### src/rtl/neopix_frame_scheduler_if.sv
// Bundle of the SPI-writer and ws2812-driver facing signals of the frame scheduler.
// Protocol has no ready: wr_start/wr_valid/wr_end are single-cycle pulses always accepted, and a drv_data_req returns colour one cycle later.
interface neopix_frame_scheduler_if #(
  parameter int NUM_LEDS = 8
);
  localparam int ADDR_W = $clog2(NUM_LEDS);

  logic              wr_start;
  logic              wr_valid;
  logic [7:0]        wr_data;
  logic              wr_end;
  logic              wr_overflow;
  logic              drv_reset;
  logic              drv_reset_state;
  logic              drv_data_req;
  logic [ADDR_W-1:0] drv_addr;
  logic [7:0]        red;
  logic [7:0]        green;
  logic [7:0]        blue;
  logic [7:0]        frames_shown;
  logic              busy;
  logic [1:0]        wr_state;

  modport master (
    output wr_start, wr_valid, wr_data, wr_end, drv_reset_state, drv_data_req, drv_addr,
    input  wr_overflow, drv_reset, red, green, blue, frames_shown, busy, wr_state
  );

  modport slave (
    input  wr_start, wr_valid, wr_data, wr_end, drv_reset_state, drv_data_req, drv_addr,
    output wr_overflow, drv_reset, red, green, blue, frames_shown, busy, wr_state
  );
endinterface

### src/rtl/neopix_frame_scheduler.sv
// Double-buffered GRB frame store: SPI bytes fill the back bank, banks swap only at a
// driver reset gap, and the driver reads colours from the front bank.
module neopix_frame_scheduler #(
  parameter int NUM_LEDS = 8
) (
  input logic                    clk,
  input logic                    reset,
  neopix_frame_scheduler_if.slave bus
);
  localparam int BYTES   = NUM_LEDS * 3;
  localparam int BYTES_W = $clog2(BYTES) + 1;
  localparam int ADDR_W  = $clog2(NUM_LEDS);
  localparam int IDX_W   = $clog2(BYTES);
  localparam int RD_W    = BYTES_W + 2;
  localparam logic [BYTES_W-1:0] BYTES_MAX = BYTES_W'(BYTES);

  typedef enum logic [1:0] {
    W_IDLE = 2'd0,
    W_FILL = 2'd1,
    W_PEND = 2'd2
  } w_state_t;

  w_state_t           state;
  logic [7:0]         bank [2][BYTES];
  logic               front;
  logic [BYTES_W-1:0] front_cnt;
  logic [BYTES_W-1:0] back_cnt;
  logic [BYTES_W-1:0] index;
  logic               pending;
  logic               have_frame;
  logic               rs_prev;

  logic               swap;
  logic               wr_take;
  logic               rd_in_range;
  logic [RD_W-1:0]    base;
  logic [IDX_W-1:0]   idx0, idx1, idx2;

  // pending is the registered value, so a frame ending on the edge cycle waits for the next gap
  assign swap    = bus.drv_reset_state & ~rs_prev & pending;
  assign wr_take = !swap && (state == W_FILL) && !bus.wr_start && bus.wr_valid
                   && (index < BYTES_MAX);

  assign base        = RD_W'(bus.drv_addr) * RD_W'(3);
  assign rd_in_range = (base + RD_W'(2)) < RD_W'(front_cnt);
  assign idx0        = base[IDX_W-1:0];
  assign idx1        = IDX_W'(base + RD_W'(1));
  assign idx2        = IDX_W'(base + RD_W'(2));

  assign bus.busy     = (state != W_IDLE);
  assign bus.wr_state = state;

  always_ff @(posedge clk) begin
    if (reset) begin
      state            <= W_IDLE;
      front            <= 1'b0;
      front_cnt        <= '0;
      back_cnt         <= '0;
      index            <= '0;
      pending          <= 1'b0;
      have_frame       <= 1'b0;
      rs_prev          <= 1'b0;
      bus.frames_shown <= 8'd0;
      bus.wr_overflow  <= 1'b0;
      bus.drv_reset    <= 1'b1;
    end else begin
      rs_prev         <= bus.drv_reset_state;
      bus.wr_overflow <= 1'b0;
      bus.drv_reset   <= ~have_frame;
      if (swap) begin
        front            <= ~front;
        front_cnt        <= back_cnt;
        bus.frames_shown <= bus.frames_shown + 8'd1;
        pending          <= 1'b0;
        have_frame       <= 1'b1;
        if (bus.wr_start) begin
          state    <= W_FILL;
          index    <= '0;
          back_cnt <= '0;
        end else begin
          state <= W_IDLE;
        end
      end else begin
        case (state)
          W_IDLE: begin
            if (bus.wr_start) begin
              state    <= W_FILL;
              index    <= '0;
              back_cnt <= '0;
            end
          end
          W_FILL: begin
            if (bus.wr_start) begin
              index    <= '0;
              back_cnt <= '0;
            end else begin
              if (bus.wr_valid) begin
                if (index < BYTES_MAX) begin
                  index    <= index + 1'b1;
                  back_cnt <= index + 1'b1;
                end else begin
                  bus.wr_overflow <= 1'b1;
                end
              end
              if (bus.wr_end) begin
                state   <= W_PEND;
                pending <= 1'b1;
              end
            end
          end
          W_PEND: begin
            if (bus.wr_start) begin
              state    <= W_FILL;
              pending  <= 1'b0;
              index    <= '0;
              back_cnt <= '0;
            end
          end
          default: state <= W_IDLE;
        endcase
      end
    end
  end

  // Bank RAM is never cleared; the byte counts hide stale contents
  always_ff @(posedge clk) begin
    if (wr_take) begin
      bank[~front][index[IDX_W-1:0]] <= bus.wr_data;
    end
  end

  always_ff @(posedge clk) begin
    if (reset) begin
      bus.green <= 8'd0;
      bus.red   <= 8'd0;
      bus.blue  <= 8'd0;
    end else if (bus.drv_data_req) begin
      if (rd_in_range) begin
        bus.green <= bank[front][idx0];
        bus.red   <= bank[front][idx1];
        bus.blue  <= bank[front][idx2];
      end else begin
        bus.green <= 8'd0;
        bus.red   <= 8'd0;
        bus.blue  <= 8'd0;
      end
    end
  end
endmodule

### src/flat_wrapper.sv
// flat-port wrapper written by rule: the top's interface ports become plain ports
module neopix_frame_scheduler_flat 
#(
  parameter int NUM_LEDS = 8
)
  (clk, reset, bus_wr_start, bus_wr_valid, bus_wr_data, bus_wr_end, bus_drv_reset_state, bus_drv_data_req, bus_drv_addr, bus_wr_overflow, bus_drv_reset, bus_red, bus_green, bus_blue, bus_frames_shown, bus_busy, bus_wr_state);
  neopix_frame_scheduler_if #(.NUM_LEDS(NUM_LEDS)) bus_i ();
  input logic clk;
  input logic reset;
  input wire logic [$bits(bus_i.wr_start)-1:0] bus_wr_start;
  input wire logic [$bits(bus_i.wr_valid)-1:0] bus_wr_valid;
  input wire logic [$bits(bus_i.wr_data)-1:0] bus_wr_data;
  input wire logic [$bits(bus_i.wr_end)-1:0] bus_wr_end;
  input wire logic [$bits(bus_i.drv_reset_state)-1:0] bus_drv_reset_state;
  input wire logic [$bits(bus_i.drv_data_req)-1:0] bus_drv_data_req;
  input wire logic [$bits(bus_i.drv_addr)-1:0] bus_drv_addr;
  output wire logic [$bits(bus_i.wr_overflow)-1:0] bus_wr_overflow;
  output wire logic [$bits(bus_i.drv_reset)-1:0] bus_drv_reset;
  output wire logic [$bits(bus_i.red)-1:0] bus_red;
  output wire logic [$bits(bus_i.green)-1:0] bus_green;
  output wire logic [$bits(bus_i.blue)-1:0] bus_blue;
  output wire logic [$bits(bus_i.frames_shown)-1:0] bus_frames_shown;
  output wire logic [$bits(bus_i.busy)-1:0] bus_busy;
  output wire logic [$bits(bus_i.wr_state)-1:0] bus_wr_state;
  assign bus_i.wr_start = bus_wr_start;
  assign bus_i.wr_valid = bus_wr_valid;
  assign bus_i.wr_data = bus_wr_data;
  assign bus_i.wr_end = bus_wr_end;
  assign bus_i.drv_reset_state = bus_drv_reset_state;
  assign bus_i.drv_data_req = bus_drv_data_req;
  assign bus_i.drv_addr = bus_drv_addr;
  assign bus_wr_overflow = bus_i.wr_overflow;
  assign bus_drv_reset = bus_i.drv_reset;
  assign bus_red = bus_i.red;
  assign bus_green = bus_i.green;
  assign bus_blue = bus_i.blue;
  assign bus_frames_shown = bus_i.frames_shown;
  assign bus_busy = bus_i.busy;
  assign bus_wr_state = bus_i.wr_state;
  neopix_frame_scheduler #(.NUM_LEDS(NUM_LEDS)) u_core (.clk(clk), .reset(reset), .bus(bus_i));
endmodule
### config.mk
export PLATFORM = asap7
export DESIGN_NAME = neopix_frame_scheduler_flat
export DESIGN_NICKNAME = d
export VERILOG_FILES = /design/src/rtl/neopix_frame_scheduler_if.sv /design/src/rtl/neopix_frame_scheduler.sv /design/src/flat_wrapper.sv
export SDC_FILE = /design/constraint.sdc
export NUM_CORES = 1
export LEC_CHECK = 0
export BUFFER_PORTS_ARGS = -buffer_cell BUFx2_ASAP7_75t_R
export CORE_MARGIN = 1
export CORE_UTILIZATION = 40
export CORNER = BC
export DETAILED_ROUTE_END_ITERATION = 10
export PLACE_DENSITY = 0.57
export SYNTH_ARGS = -nofsm -noshare
export SYNTH_HDL_FRONTEND = slang
export SYNTH_SLANG_ARGS = --single-unit
### constraint.sdc
# times in ps, capacitances in fF
create_clock -name clk -period 210 [get_ports clk]
set_input_delay 0 -clock clk [delete_from_list [all_inputs] [get_ports clk]]
set_output_delay 0 -clock clk [all_outputs]
set_load 0.5 [all_outputs]
==> results of run 1 <==
## layout make-up
type / instances / area [um^2]
clock buffers: 36 / 10.45
fillers: 3851 / 400.0
well taps: 258 / 7.523
inverters: 104 / 4.724
flip-flops and latches: 443 / 129.2
repair buffers: 415 / 43.54
clock inverters: 9 / 1.006
multi-input cells: 1705 / 178.4
## what timing repair did
item                       4_1_cts  5_1_grt
pin swaps                       18       27
setup buffers                   28       23
resized for setup              150      191
setup endpoints to repair      398      402
hold endpoints to repair       416        1
hold buffers                    74        1
cloned                          48        6
## cells by family (layout without fill, tap and decap cells)
| kind of cell | Yosys count | in the layout | synth area share |
|---|---|---|---|
| AOI/OAI and AO/OA | 813 | 813 | 0.2598 |
| DFF | 443 | 443 | 0.4142 |
| and+or+nand+nor | 854 | 884 | 0.2488 |
| xor gates and xnor gates | 8 | 8 | 0.004114 |
| buffers and inverters | 301 | 564 | 0.07311 |
## worst max-delay path by stage
stage | from | endpoint | slack [ps] | depth (start not counted)
after global routing | register | u_core.bus.green[3] | -40 | 9
final | register | u_core.bus.green[3] | -41 | 9
after global placement | register | u_core.bus.red[6] | -38 | 9
after detailed placement | register | u_core.bus.blue[5] | -39 | 8
after CTS | register | u_core.bus.red[6] | -30 | 10
after floorplan | u_core.bus.wr_state[0] | u_core.bank[1][37] | -27 | 10
## per-layer routing
layer,vias to the layer above,global-route usage
M7,-,0
M6,0,0
M5,4,0.01540
M4,134,0.02441
M3,1603,0.2563
M2,13460,0.2975
M1,8734,-
## power by group
| part | switching [mW] | internal (mW) | total (mW) |
|---|---|---|---|
| logic | 0.372 | 0.339 | 0.712 |
| registers | 0.0465 | 3.25 | 3.30 |
| clock network | 1.22 | 1.45 | 2.67 |
| total | 1.64 | 5.04 | 6.67 |
## Yosys cell counts (2+ instances only)
cell,n
AND2x2,169
AND2x4,31
AND3x1,34
AND4x1,16
AO21x1,522
AO21x2,24
AO221x1,14
AO22x1,5
AO32x1,25
AOI211x1,3
AOI21x1,41
AOI22x1,5
BUFx12f,12
BUFx2,131
BUFx3,33
BUFx4f,16
BUFx6f,5
DFFHQNx1,443
INVx1,101
INVx2,2
NAND2x1,103
NOR2x1,425
OA211x2,73
OA21x2,34
OA222x2,3
OA22x2,7
OA33x2,5
OAI21x1,25
OAI22x1,25
OR2x2,16
OR3x1,37
OR4x1,14
OR4x2,3
XNOR2x2,8
## per-stage QoR
| stage | TNS (ps) | setup slack [ps] |
|---|---|---|
| 5_1_grt | -8834 | -40.34 |
| 3_3_place_gp | -4193 | -37.70 |
| 4_1_cts | -5812 | -29.98 |
| 6_report | -7110 | -40.93 |
| 2_1_floorplan | -7056 | -27.12 |
| 3_5_place_dp | -4537 | -39.39 |
## registers in the layout (all words and copies together), names as in the netlist, 2 cells and up, named ones only
name and cells:
u_core.bank 384, u_core.bus.blue 8, u_core.bus.frames_shown 8, u_core.bus.green 8
u_core.bus.red 8, u_core.back_cnt 6, u_core.front_cnt 6, u_core.index 6
u_core.bus.wr_state 2
## critical path: stages (launching register included)
cell and delay [ps]:
DFFHQNx3 51, BUFx3 19, BUFx12f 16, BUFx4 31
OA211x2 22, AO21x1 21, OAI22x1 13, AOI21x1 13
OR3x1 21, OA211x2 25
==> impl_summary.log, run 1 <==
[metrics] cell area after placement: 329.7 um^2
[metrics] count of boundary I/O pins: 55
[metrics] CTS Root Cell: BUFx8
[metrics] Hold Worst Slack: 0.2829 ps
[metrics] number of synthesis warnings: 1
[metrics] average wire length per cell after detail routing: 3.167 um
[metrics] asr flop ratio synth: 0
[metrics] Max clock buf depth: 3
[metrics] Pwr Density: 17800 nW/um^2
[metrics] total length of routed M3 wires: 4621 um
[metrics] failing checks: setup timing
[metrics] antenna diode instance count: 0
[metrics] post-route antenna net violation count: 0
[metrics] peak clock frequency supported by timing: 3985 MHz
[metrics] commonest cells after routing, fill and taps aside: AO21x1 (519), DFFHQNx1 (440), NOR2x2 (215)
[metrics] clock edge transition at the registers on the reported setup and hold paths: 17 ps
[metrics] average footprint of a synthesized cell: 0.1289 um^2
[metrics] Hold Path Depth: 6
[metrics] starting density of the core: 0.4025
[metrics] synthesized netlist cell count: 2419
[metrics] share of cells above drive strength 1: 0.4052
[metrics] Worst Path Max Fanout: 29
[metrics] layout overhead on the synthesized area: 20.20%
[metrics] number of pins exceeding their max-slew limit in the final report: 0
[metrics] end of the worst register-to-register path: u_core.bus.green[3]
[metrics] outcome: finished with violations
[metrics] number of global-route vias before repair: 20760
[metrics] most common library cell in the layout ignoring fill and taps: AO21x1
[metrics] Critical Path Start Type: register
[metrics] Die Area: 895.4 um^2
[metrics] cts bufs inserted: 25
[metrics] normalized max-slew margin: 0.6113
[metrics] CORE AREA: 774.9 um^2
[metrics] vias after detailed routing: 23940
[metrics] total count of hold-check failures in the final report: 0
[metrics] Synth area leaders: DFFHQNx1 (41%), AO21x1 (15%), NOR2x1 (12%)
[metrics] number of design-rule violations left by the first detailed-router iteration: 651
[metrics] Skew-Pair Late Insertion Delay: 78 ps
[metrics] M4 wire length: 1000 um
[metrics] maximum vdd drop: 8160 uV
[metrics] pin count of the biggest net entering global routing: 34
[metrics] FF-to-FF path depth: 9
[metrics] CP arrival: 322 ps
[metrics] data required time of the critical path: 281 ps
[metrics] cell area after technology mapping: 311.9 um^2
[metrics] width of the chip: 29.92 um
[metrics] final weighted congestion of routability-driven global placement: 0.5994
[metrics] row cnt: 103
[metrics] aggregate routed wire length: 9406 um
[metrics] skew final: 10.42 ps
[metrics] wire length of the first global-routing pass: 13360 um
[metrics] power after layout: 6.672 mW
[metrics] Post-Synthesis Net Count: 2437
[metrics] ratio of routed vias to standard cells: 8.060
[metrics] fraction of post-synthesis cell area in the top cell type by area: 0.4142
[metrics] CTS tree: built
[metrics] number of clock sinks: 443
[metrics] Final Util: 0.4838
[metrics] cell taking the most area after synthesis: DFFHQNx1
[metrics] unrepaired setup endpoints after global routing: true
[metrics] minimum clock period after layout: 250.9 ps
[metrics] Hold Crit Endpoint: u_core.bank[0][143]
[metrics] prevailing post-synth register cell: DFFHQNx1
[metrics] placed instance count: 2747
[metrics] global-route congestion overflow total: 0
[metrics] synthesis-stage register bit count: 443
[metrics] number of endpoints failing setup at the final stage: 398
[metrics] number of H-tree branching levels: 1
[metrics] register-to-register setup slack: -41 ps
[metrics] kind of end point of the critical path: register
[metrics] number of library cell types mapped by synthesis: 43
[metrics] first-pass iteration count of the detailed router: 4
[metrics] share of the clock period used by the worst path after layout: 1.195
[metrics] M2 layer wirelength in the final routing: 3594 um
[metrics] vertical die dimension: 29.92 um
[metrics] worst min path class: in2reg
[metrics] post-layout worst setup margin: -40.93 ps
[metrics] post-DP HPWL: 6005 um
[metrics] start point of the worst hold path: bus_wr_data[7]
[metrics] DRC violation count after routing: 0
[metrics] final instance count without filler cells: 2970
[metrics] # port buffers: 54
[metrics] max-cap violations: 0
[metrics] sequential element share of the synthesized area: 0.4142
[metrics] Final Cell Area: 374.9 um^2
[metrics] Total Nets Final: 2712
[metrics] All-Layer GR Usage: 0.1227
[metrics] total leakage power: 284.0 nW
[metrics] slew at the pin closest to its max-slew limit: 124.4 ps
[metrics] crit path kind: reg2reg
No activity file was read; power rests on OpenSTA's default activity.
==> run 2: changes to the inputs <==
--- a/config.mk
+++ b/config.mk
@@ -5,12 +5,13 @@
 export SDC_FILE = /design/constraint.sdc
 export NUM_CORES = 1
 export LEC_CHECK = 0
-export BUFFER_PORTS_ARGS = -buffer_cell BUFx2_ASAP7_75t_R
-export CORE_MARGIN = 1
+export BUFFER_PORTS_ARGS = -buffer_cell BUFx4_ASAP7_75t_R
+export CORE_MARGIN = 1.2
 export CORE_UTILIZATION = 40
 export CORNER = BC
 export DETAILED_ROUTE_END_ITERATION = 10
 export PLACE_DENSITY = 0.57
+export SETUP_SLACK_MARGIN = 20.0
 export SYNTH_ARGS = -nofsm -noshare
 export SYNTH_HDL_FRONTEND = slang
 export SYNTH_SLANG_ARGS = --single-unit
==> impl_summary.log, run 2 (same netlist as run 1, synthesis figures left out) <==
[metrics] Pwr Density: 17280 nW/um^2
[metrics] total length of routed M3 wires: 4722 um
[metrics] unrepaired setup endpoints after global routing: true
[metrics] row cnt: 102
[metrics] Total Nets Final: 2707
[metrics] total leakage power: 288.0 nW
[metrics] number of design-rule violations left by the first detailed-router iteration: 603
[metrics] most common library cell in the layout ignoring fill and taps: AO21x1
[metrics] aggregate routed wire length: 9620 um
[metrics] first-pass iteration count of the detailed router: 4
[metrics] FF-to-FF path depth: 10
[metrics] cell-internal power: 4.921 mW
[metrics] commonest cells after routing, fill and taps aside: AO21x1 (517), DFFHQNx1 (440), NOR2x1 (228)
[metrics] M2 layer wirelength in the final routing: 3715 um
[metrics] peak clock frequency supported by timing: 3885 MHz
[metrics] Max clock buf depth: 3
[metrics] normalized max-slew margin: 0.3355
[metrics] worst min path class: in2reg
[metrics] vertical die dimension: 30.32 um
[metrics] data required time of the critical path: 272 ps
[metrics] register-to-register setup slack: -47 ps
[metrics] pin count of the biggest net entering global routing: 49
[metrics] Worst Path Max Fanout: 28
[metrics] Die Area: 919.5 um^2
[metrics] CTS Root Cell: BUFx8
[metrics] M4 wire length: 1003 um
[metrics] Final Cell Area: 375.9 um^2
[metrics] final weighted congestion of routability-driven global placement: 0.6179
[metrics] total count of hold-check failures in the final report: 1
[metrics] # port buffers: 54
[metrics] end of the worst register-to-register path: u_core.bus.red[4]
[metrics] sequential power share: 0.507
[metrics] Hold Path Depth: 6
[metrics] width of the chip: 30.32 um
[metrics] max-cap violations: 0
[metrics] Crit path buffers/inverters: 4
[metrics] number of global-route vias before repair: 20280
[metrics] Critical Path Start Type: register
[metrics] All-Layer GR Usage: 0.1190
[metrics] DRC violation count after routing: 0
[metrics] layout overhead on the synthesized area: 20.51%
[metrics] starting density of the core: 0.4064
[metrics] antenna diode instance count: 0
[metrics] average wire length per cell after detail routing: 3.249 um
[metrics] highest-delay cell along the critical path: DFFHQNx3
[metrics] setup TNS: -6841 ps
[metrics] stage delay of the slowest cell on the critical path: 52 ps
[metrics] CTS tree: built
[metrics] cell area after placement: 331.1 um^2
[metrics] minimum clock period after layout: 257.4 ps
[metrics] Skew-Pair Late Insertion Delay: 75 ps
[metrics] failing checks: hold timing, setup timing
[metrics] number of endpoints failing setup at the final stage: 404
[metrics] proportion of power drawn by the clock network: 0.380
[metrics] Combinational Power Share: 0.113
[metrics] count of boundary I/O pins: 55
[metrics] cts bufs inserted: 24
[metrics] number of H-tree branching levels: 1
[metrics] number of pins exceeding their max-slew limit in the final report: 0
[metrics] global-route congestion overflow total: 0
[metrics] maximum vdd drop: 8490 uV
[metrics] net switching component of the power: 1.573 mW
[metrics] skew final: 9.096 ps
[metrics] outcome: finished with violations
[metrics] kind of end point of the critical path: register
[metrics] highest routed layer: M5
[metrics] number of flip-flops under the largest register name: 384
[metrics] slew at the pin closest to its max-slew limit: 212.7 ps
[metrics] Largest delay share family, worst path: compound AO/OA/AOI/OAI gates
[metrics] post-layout worst setup margin: -47.40 ps
[metrics] Hold Worst Slack: -0.2756 ps
[metrics] post-route antenna net violation count: 0
[metrics] post-DP HPWL: 5775 um
[metrics] vias after detailed routing: 24130
[metrics] critical path, cell by cell: BUFx6f, BUFx12f, BUFx12f, BUFx10, AND2x4, AO21x1, AO21x1, OA211x2, OAI21x1, AO32x1
[metrics] CORE AREA: 767.4 um^2
[metrics] wire length of the first global-routing pass: 13370 um
[metrics] start point of the worst hold path: bus_wr_data[4]
[metrics] Hold Crit Endpoint: u_core.bank[1][100]
[metrics] crit path kind: reg2reg
[metrics] share of the clock period used by the worst path after layout: 1.226
[metrics] CP arrival: 319 ps
[metrics] share of cells above drive strength 1: 0.4004
[metrics] clock edge transition at the registers on the reported setup and hold paths: 15 ps
[metrics] power after layout: 6.494 mW
[metrics] Switching Fraction: 0.2422
[metrics] number of clock sinks: 443
[metrics] ratio of routed vias to standard cells: 8.149
[metrics] Final Util: 0.4898
## run 2: power groups by stage
stage	combinational [mW]	sequential, mW	clock [mW]
floorplan	0.478	3.40	0
global placement	0.622	3.40	0
detailed placement	0.624	3.40	0
CTS	0.696	3.29	2.47
global route	0.753	3.29	2.55
finish	0.734	3.29	2.47
## run 2: stage by stage
stage,instances,setup WS (ps)
after floorplan,2419,-26.99
final,2961,-47.40
after global placement,2742,-39.45
after CTS,2926,-30.40
after global routing,2961,-51.29
after detailed placement,2742,-40.42
## run 2: cell type report
type / count / area (um^2)
fill: 3681 / 391.5
multi-input combinational: 1705 / 177.9
sequential: 443 / 129.2
timing repair buffer: 411 / 46.41
clock buffer: 40 / 9.944
tap: 256 / 7.465
inverter: 104 / 4.724
clock inverter: 2 / 0.1458
## run 2: worst reg2reg max path, stage by stage, from the launching register on
cell and delay (ps):
DFFHQNx3 52, BUFx6f 18, BUFx12f 15, BUFx12f 32, BUFx10 19, AND2x4 27, AO21x1 16, AO21x1 14
OA211x2 26, OAI21x1 6, AO32x1 18
## run 2: worst max path at each step
stage          cells after the start                    from  slack [ps]                   to
3_3_place_gp                       9                register         -39    u_core.bus.red[3]
5_1_grt                           10                register         -51    u_core.bus.red[4]
3_5_place_dp                       9                register         -40  u_core.bus.green[3]
2_1_floorplan                     10  u_core.bus.wr_state[0]         -27   u_core.bank[1][37]
6_report                          10                register         -47    u_core.bus.red[4]
4_1_cts                           10                register         -30    u_core.bus.red[4]
## run 2: what timing repair did
item                       4_1_cts  5_1_grt
setup endpoints to repair      410      413
setup buffers                   32       24
hold endpoints to repair       443        0
pin swaps                       29       36
cloned                          45       11
resized for setup              136      225
hold buffers                    65        0
## run 2: metal layers
layer / vias to the layer above / track usage
M7: - / 0
M6: 0 / 0
M5: 0 / 0.01623
M4: 146 / 0.02327
M3: 1610 / 0.2438
M2: 13650 / 0.2932
M1: 8722 / -
==> run 3: changes to the inputs <==
--- a/config.mk
+++ b/config.mk
@@ -6,11 +6,12 @@
 export NUM_CORES = 1
 export LEC_CHECK = 0
 export BUFFER_PORTS_ARGS = -buffer_cell BUFx4_ASAP7_75t_R
+export CAP_MARGIN = 20
 export CORE_MARGIN = 1.2
 export CORE_UTILIZATION = 40
 export CORNER = BC
 export DETAILED_ROUTE_END_ITERATION = 10
-export PLACE_DENSITY = 0.57
+export PLACE_DENSITY = 0.55
 export SETUP_SLACK_MARGIN = 20.0
 export SYNTH_ARGS = -nofsm -noshare
 export SYNTH_HDL_FRONTEND = slang
==> constraint.sdc (replaced) <==
# times in ps, capacitances in fF
create_clock -name clk -period 250 [get_ports clk]
set_input_delay 12.5 -clock clk [delete_from_list [all_inputs] [get_ports clk]]
set_output_delay 12.5 -clock clk [all_outputs]
set_load 0.5 [all_outputs]
==> impl_summary.log, run 3 (same netlist as run 1, synthesis figures left out) <==
[metrics] source of the worst register-to-register timing path: u_core.bus.wr_state[0]
[metrics] FF-to-FF path depth: 8
[metrics] Die Area: 919.5 um^2
[metrics] cts bufs inserted: 25
[metrics] CTS tree: built
[metrics] outcome: finished with violations
[metrics] width of the chip: 30.32 um
[metrics] data required time of the critical path: 312 ps
[metrics] antenna diode instance count: 0
[metrics] number of flip-flops under the largest register name: 384
[metrics] number of design-rule violations left by the first detailed-router iteration: 506
[metrics] number of clock sinks: 443
[metrics] total leakage power: 247.3 nW
[metrics] average wire length per cell after detail routing: 3.277 um
[metrics] share of cells above drive strength 1: 0.2933
[metrics] number of fill cells: 3778
[metrics] kind of end point of the critical path: register
[metrics] wire length of the first global-routing pass: 12460 um
[metrics] number of endpoints failing setup at the final stage: 0
[metrics] Pwr Density: 15630 nW/um^2
[metrics] Largest delay share family, worst path: simple AND/OR/NAND/NOR gates
[metrics] unrepaired setup endpoints after global routing: true
[metrics] worst min path class: in2reg
[metrics] aggregate routed wire length: 9139 um
[metrics] maximum vdd drop: 8060 uV
[metrics] post-placement setup slack: 6.006 ps
[metrics] register-to-register setup slack: 5 ps
[metrics] critical path, cell by cell: INVx4, AND4x2, AND3x4, AND4x1, BUFx6f, BUFx6f, AND2x4, AO21x1
[metrics] slew at the pin closest to its max-slew limit: 151.9 ps
[metrics] skew final: 9.607 ps
[metrics] row cnt: 102
[metrics] post-route antenna net violation count: 0
[metrics] number of H-tree branching levels: 1
[metrics] library cell appearing most often on the critical path: BUFx6f
[metrics] CORE AREA: 767.4 um^2
[metrics] Skew-Pair Late Insertion Delay: 76 ps
[metrics] pin count of the biggest net entering global routing: 49
[metrics] DRC violation count after routing: 0
[metrics] Hold Crit Endpoint: u_core.bank[1][78]
[metrics] Crit path buffers/inverters: 3
[metrics] post-layout worst setup margin: 4.726 ps
[metrics] vertical die dimension: 30.32 um
[metrics] Hold Path Depth: 3
[metrics] Hold Worst Slack: -1.318 ps
[metrics] Critical Path Start Type: register
[metrics] Total Nets Final: 2536
[metrics] number of pins exceeding their max-slew limit in the final report: 0
[metrics] clock edge transition at the registers on the reported setup and hold paths: 18 ps
[metrics] normalized max-slew margin: 0.5254
[metrics] setup TNS: 0 ps
[metrics] layout overhead on the synthesized area: 10.88%
[metrics] crit path kind: reg2reg
[metrics] most common library cell in the layout ignoring fill and taps: AO21x1
[metrics] Max clock buf depth: 3
[metrics] # port buffers: 54
[metrics] share of the clock period used by the worst path after layout: 0.9811
[metrics] commonest cells after routing, fill and taps aside: AO21x1 (515), DFFHQNx1 (440), NOR2x1 (390)
[metrics] first-pass iteration count of the detailed router: 4
[metrics] CTS Root Cell: BUFx8
[metrics] minimum clock period after layout: 245.3 ps
[metrics] count of boundary I/O pins: 55
[metrics] global-route congestion overflow total: 0
[metrics] starting density of the core: 0.4064
[metrics] vias after detailed routing: 22700
[metrics] number of global-route vias before repair: 19300
[metrics] end of the worst register-to-register path: u_core.bank[0][62]
[metrics] peak clock frequency supported by timing: 4077 MHz
[metrics] ratio of routed vias to standard cells: 8.139
[metrics] failing checks: hold timing
[metrics] Worst Path Max Fanout: 12
[metrics] CP arrival: 307 ps
[metrics] max-cap violations: 0
[metrics] final weighted congestion of routability-driven global placement: 0.6101
[metrics] All-Layer GR Usage: 0.1103
[metrics] post-DP HPWL: 5864 um
[metrics] start point of the worst hold path: bus_wr_data[6]
[metrics] stage delay of the slowest cell on the critical path: 48 ps
[metrics] total count of hold-check failures in the final report: 1
[metrics] highest-delay cell along the critical path: DFFHQNx2
[run 3: changes by cell type in the layout (fill, tap and decap cells not counted), sizes merged]
cell and delta:
AND2 -7, BUF -170, CKINVDC +2, INV +3
[run 3: per-layer routing]
layer	routed length [um]	up-vias	track usage
M7	0	-	0
M1	-	8373	-
M2	3615	12800	0.2631
M3	4468	1372	0.2273
M5	211	0	0.01774
M4	842	150	0.02671
M6	0	0	0
[run 3: worst max-delay path by stage]
stage | cells past startpoint | endpoint | startpoint
after CTS | 9 | u_core.bus.blue[1] | register
after floorplan | 8 | u_core.bank[0][101] | u_core.bus.wr_state[0]
after detailed placement | 8 | u_core.bus.blue[1] | register
after global placement | 8 | u_core.bus.blue[1] | register
final | 8 | u_core.bank[0][62] | u_core.bus.wr_state[0]
after global routing | 8 | u_core.bank[0][56] | u_core.bus.wr_state[0]
[run 3: worst reg2reg max path, stage delays in order (launching register included)]
cell	delay, ps
DFFHQNx2	48
INVx4	9
AND4x2	33
AND3x4	28
AND4x1	27
BUFx6f	19
BUFx6f	35
AND2x4	18
AO21x1	16
[run 3: repair_timing]
| item | 4_1_cts | 5_1_grt |
|---|---|---|
| cloned | 11 | 23 |
| gates resized for setup | 39 | 77 |
| hold endpoints to repair | 262 | 5 |
| hold buffers | 38 | 1 |
| pin swaps | 9 | 15 |
| setup buffers | 9 | 17 |
| endpoints found under the setup margin | 92 | 217 |
[run 3: through the flow]
stage | cells | power (mW) | instance area, um^2 | utilization
after floorplan | 2419 | 3.239 | 312.8 | -
after global placement | 2648 | 3.352 | 320.0 | 0.4170
after detailed placement | 2648 | 3.352 | 320.0 | 0.4170
after CTS | 2748 | 5.408 | 337.7 | 0.4401
after global routing | 2789 | 5.505 | 345.8 | 0.4507
final | 2789 | 5.407 | 345.8 | 0.4507
[run 3: cell type report]
cell class	count	area (um^2)	share of cell area
Multi-Input combinational cell	1698	166.6	0.4819
Sequential cell	443	129.2	0.3737
Timing Repair Buffer	246	27.08	0.07829
Clock buffer	35	9.492	0.02745
Tap cell	256	7.465	0.02159
Inverter	104	4.680	0.01353
Clock inverter	7	1.225	0.003541
[run 3: where the power goes]
| part | leakage, nW | total (mW) | switching [mW] | internal, mW |
|---|---|---|---|---|
| Sequential | 57.7 | 2.76 | 0.0338 | 2.73 |
| Combinational | 180 | 0.538 | 0.294 | 0.244 |
| Clock | 10.0 | 2.11 | 1.01 | 1.09 |
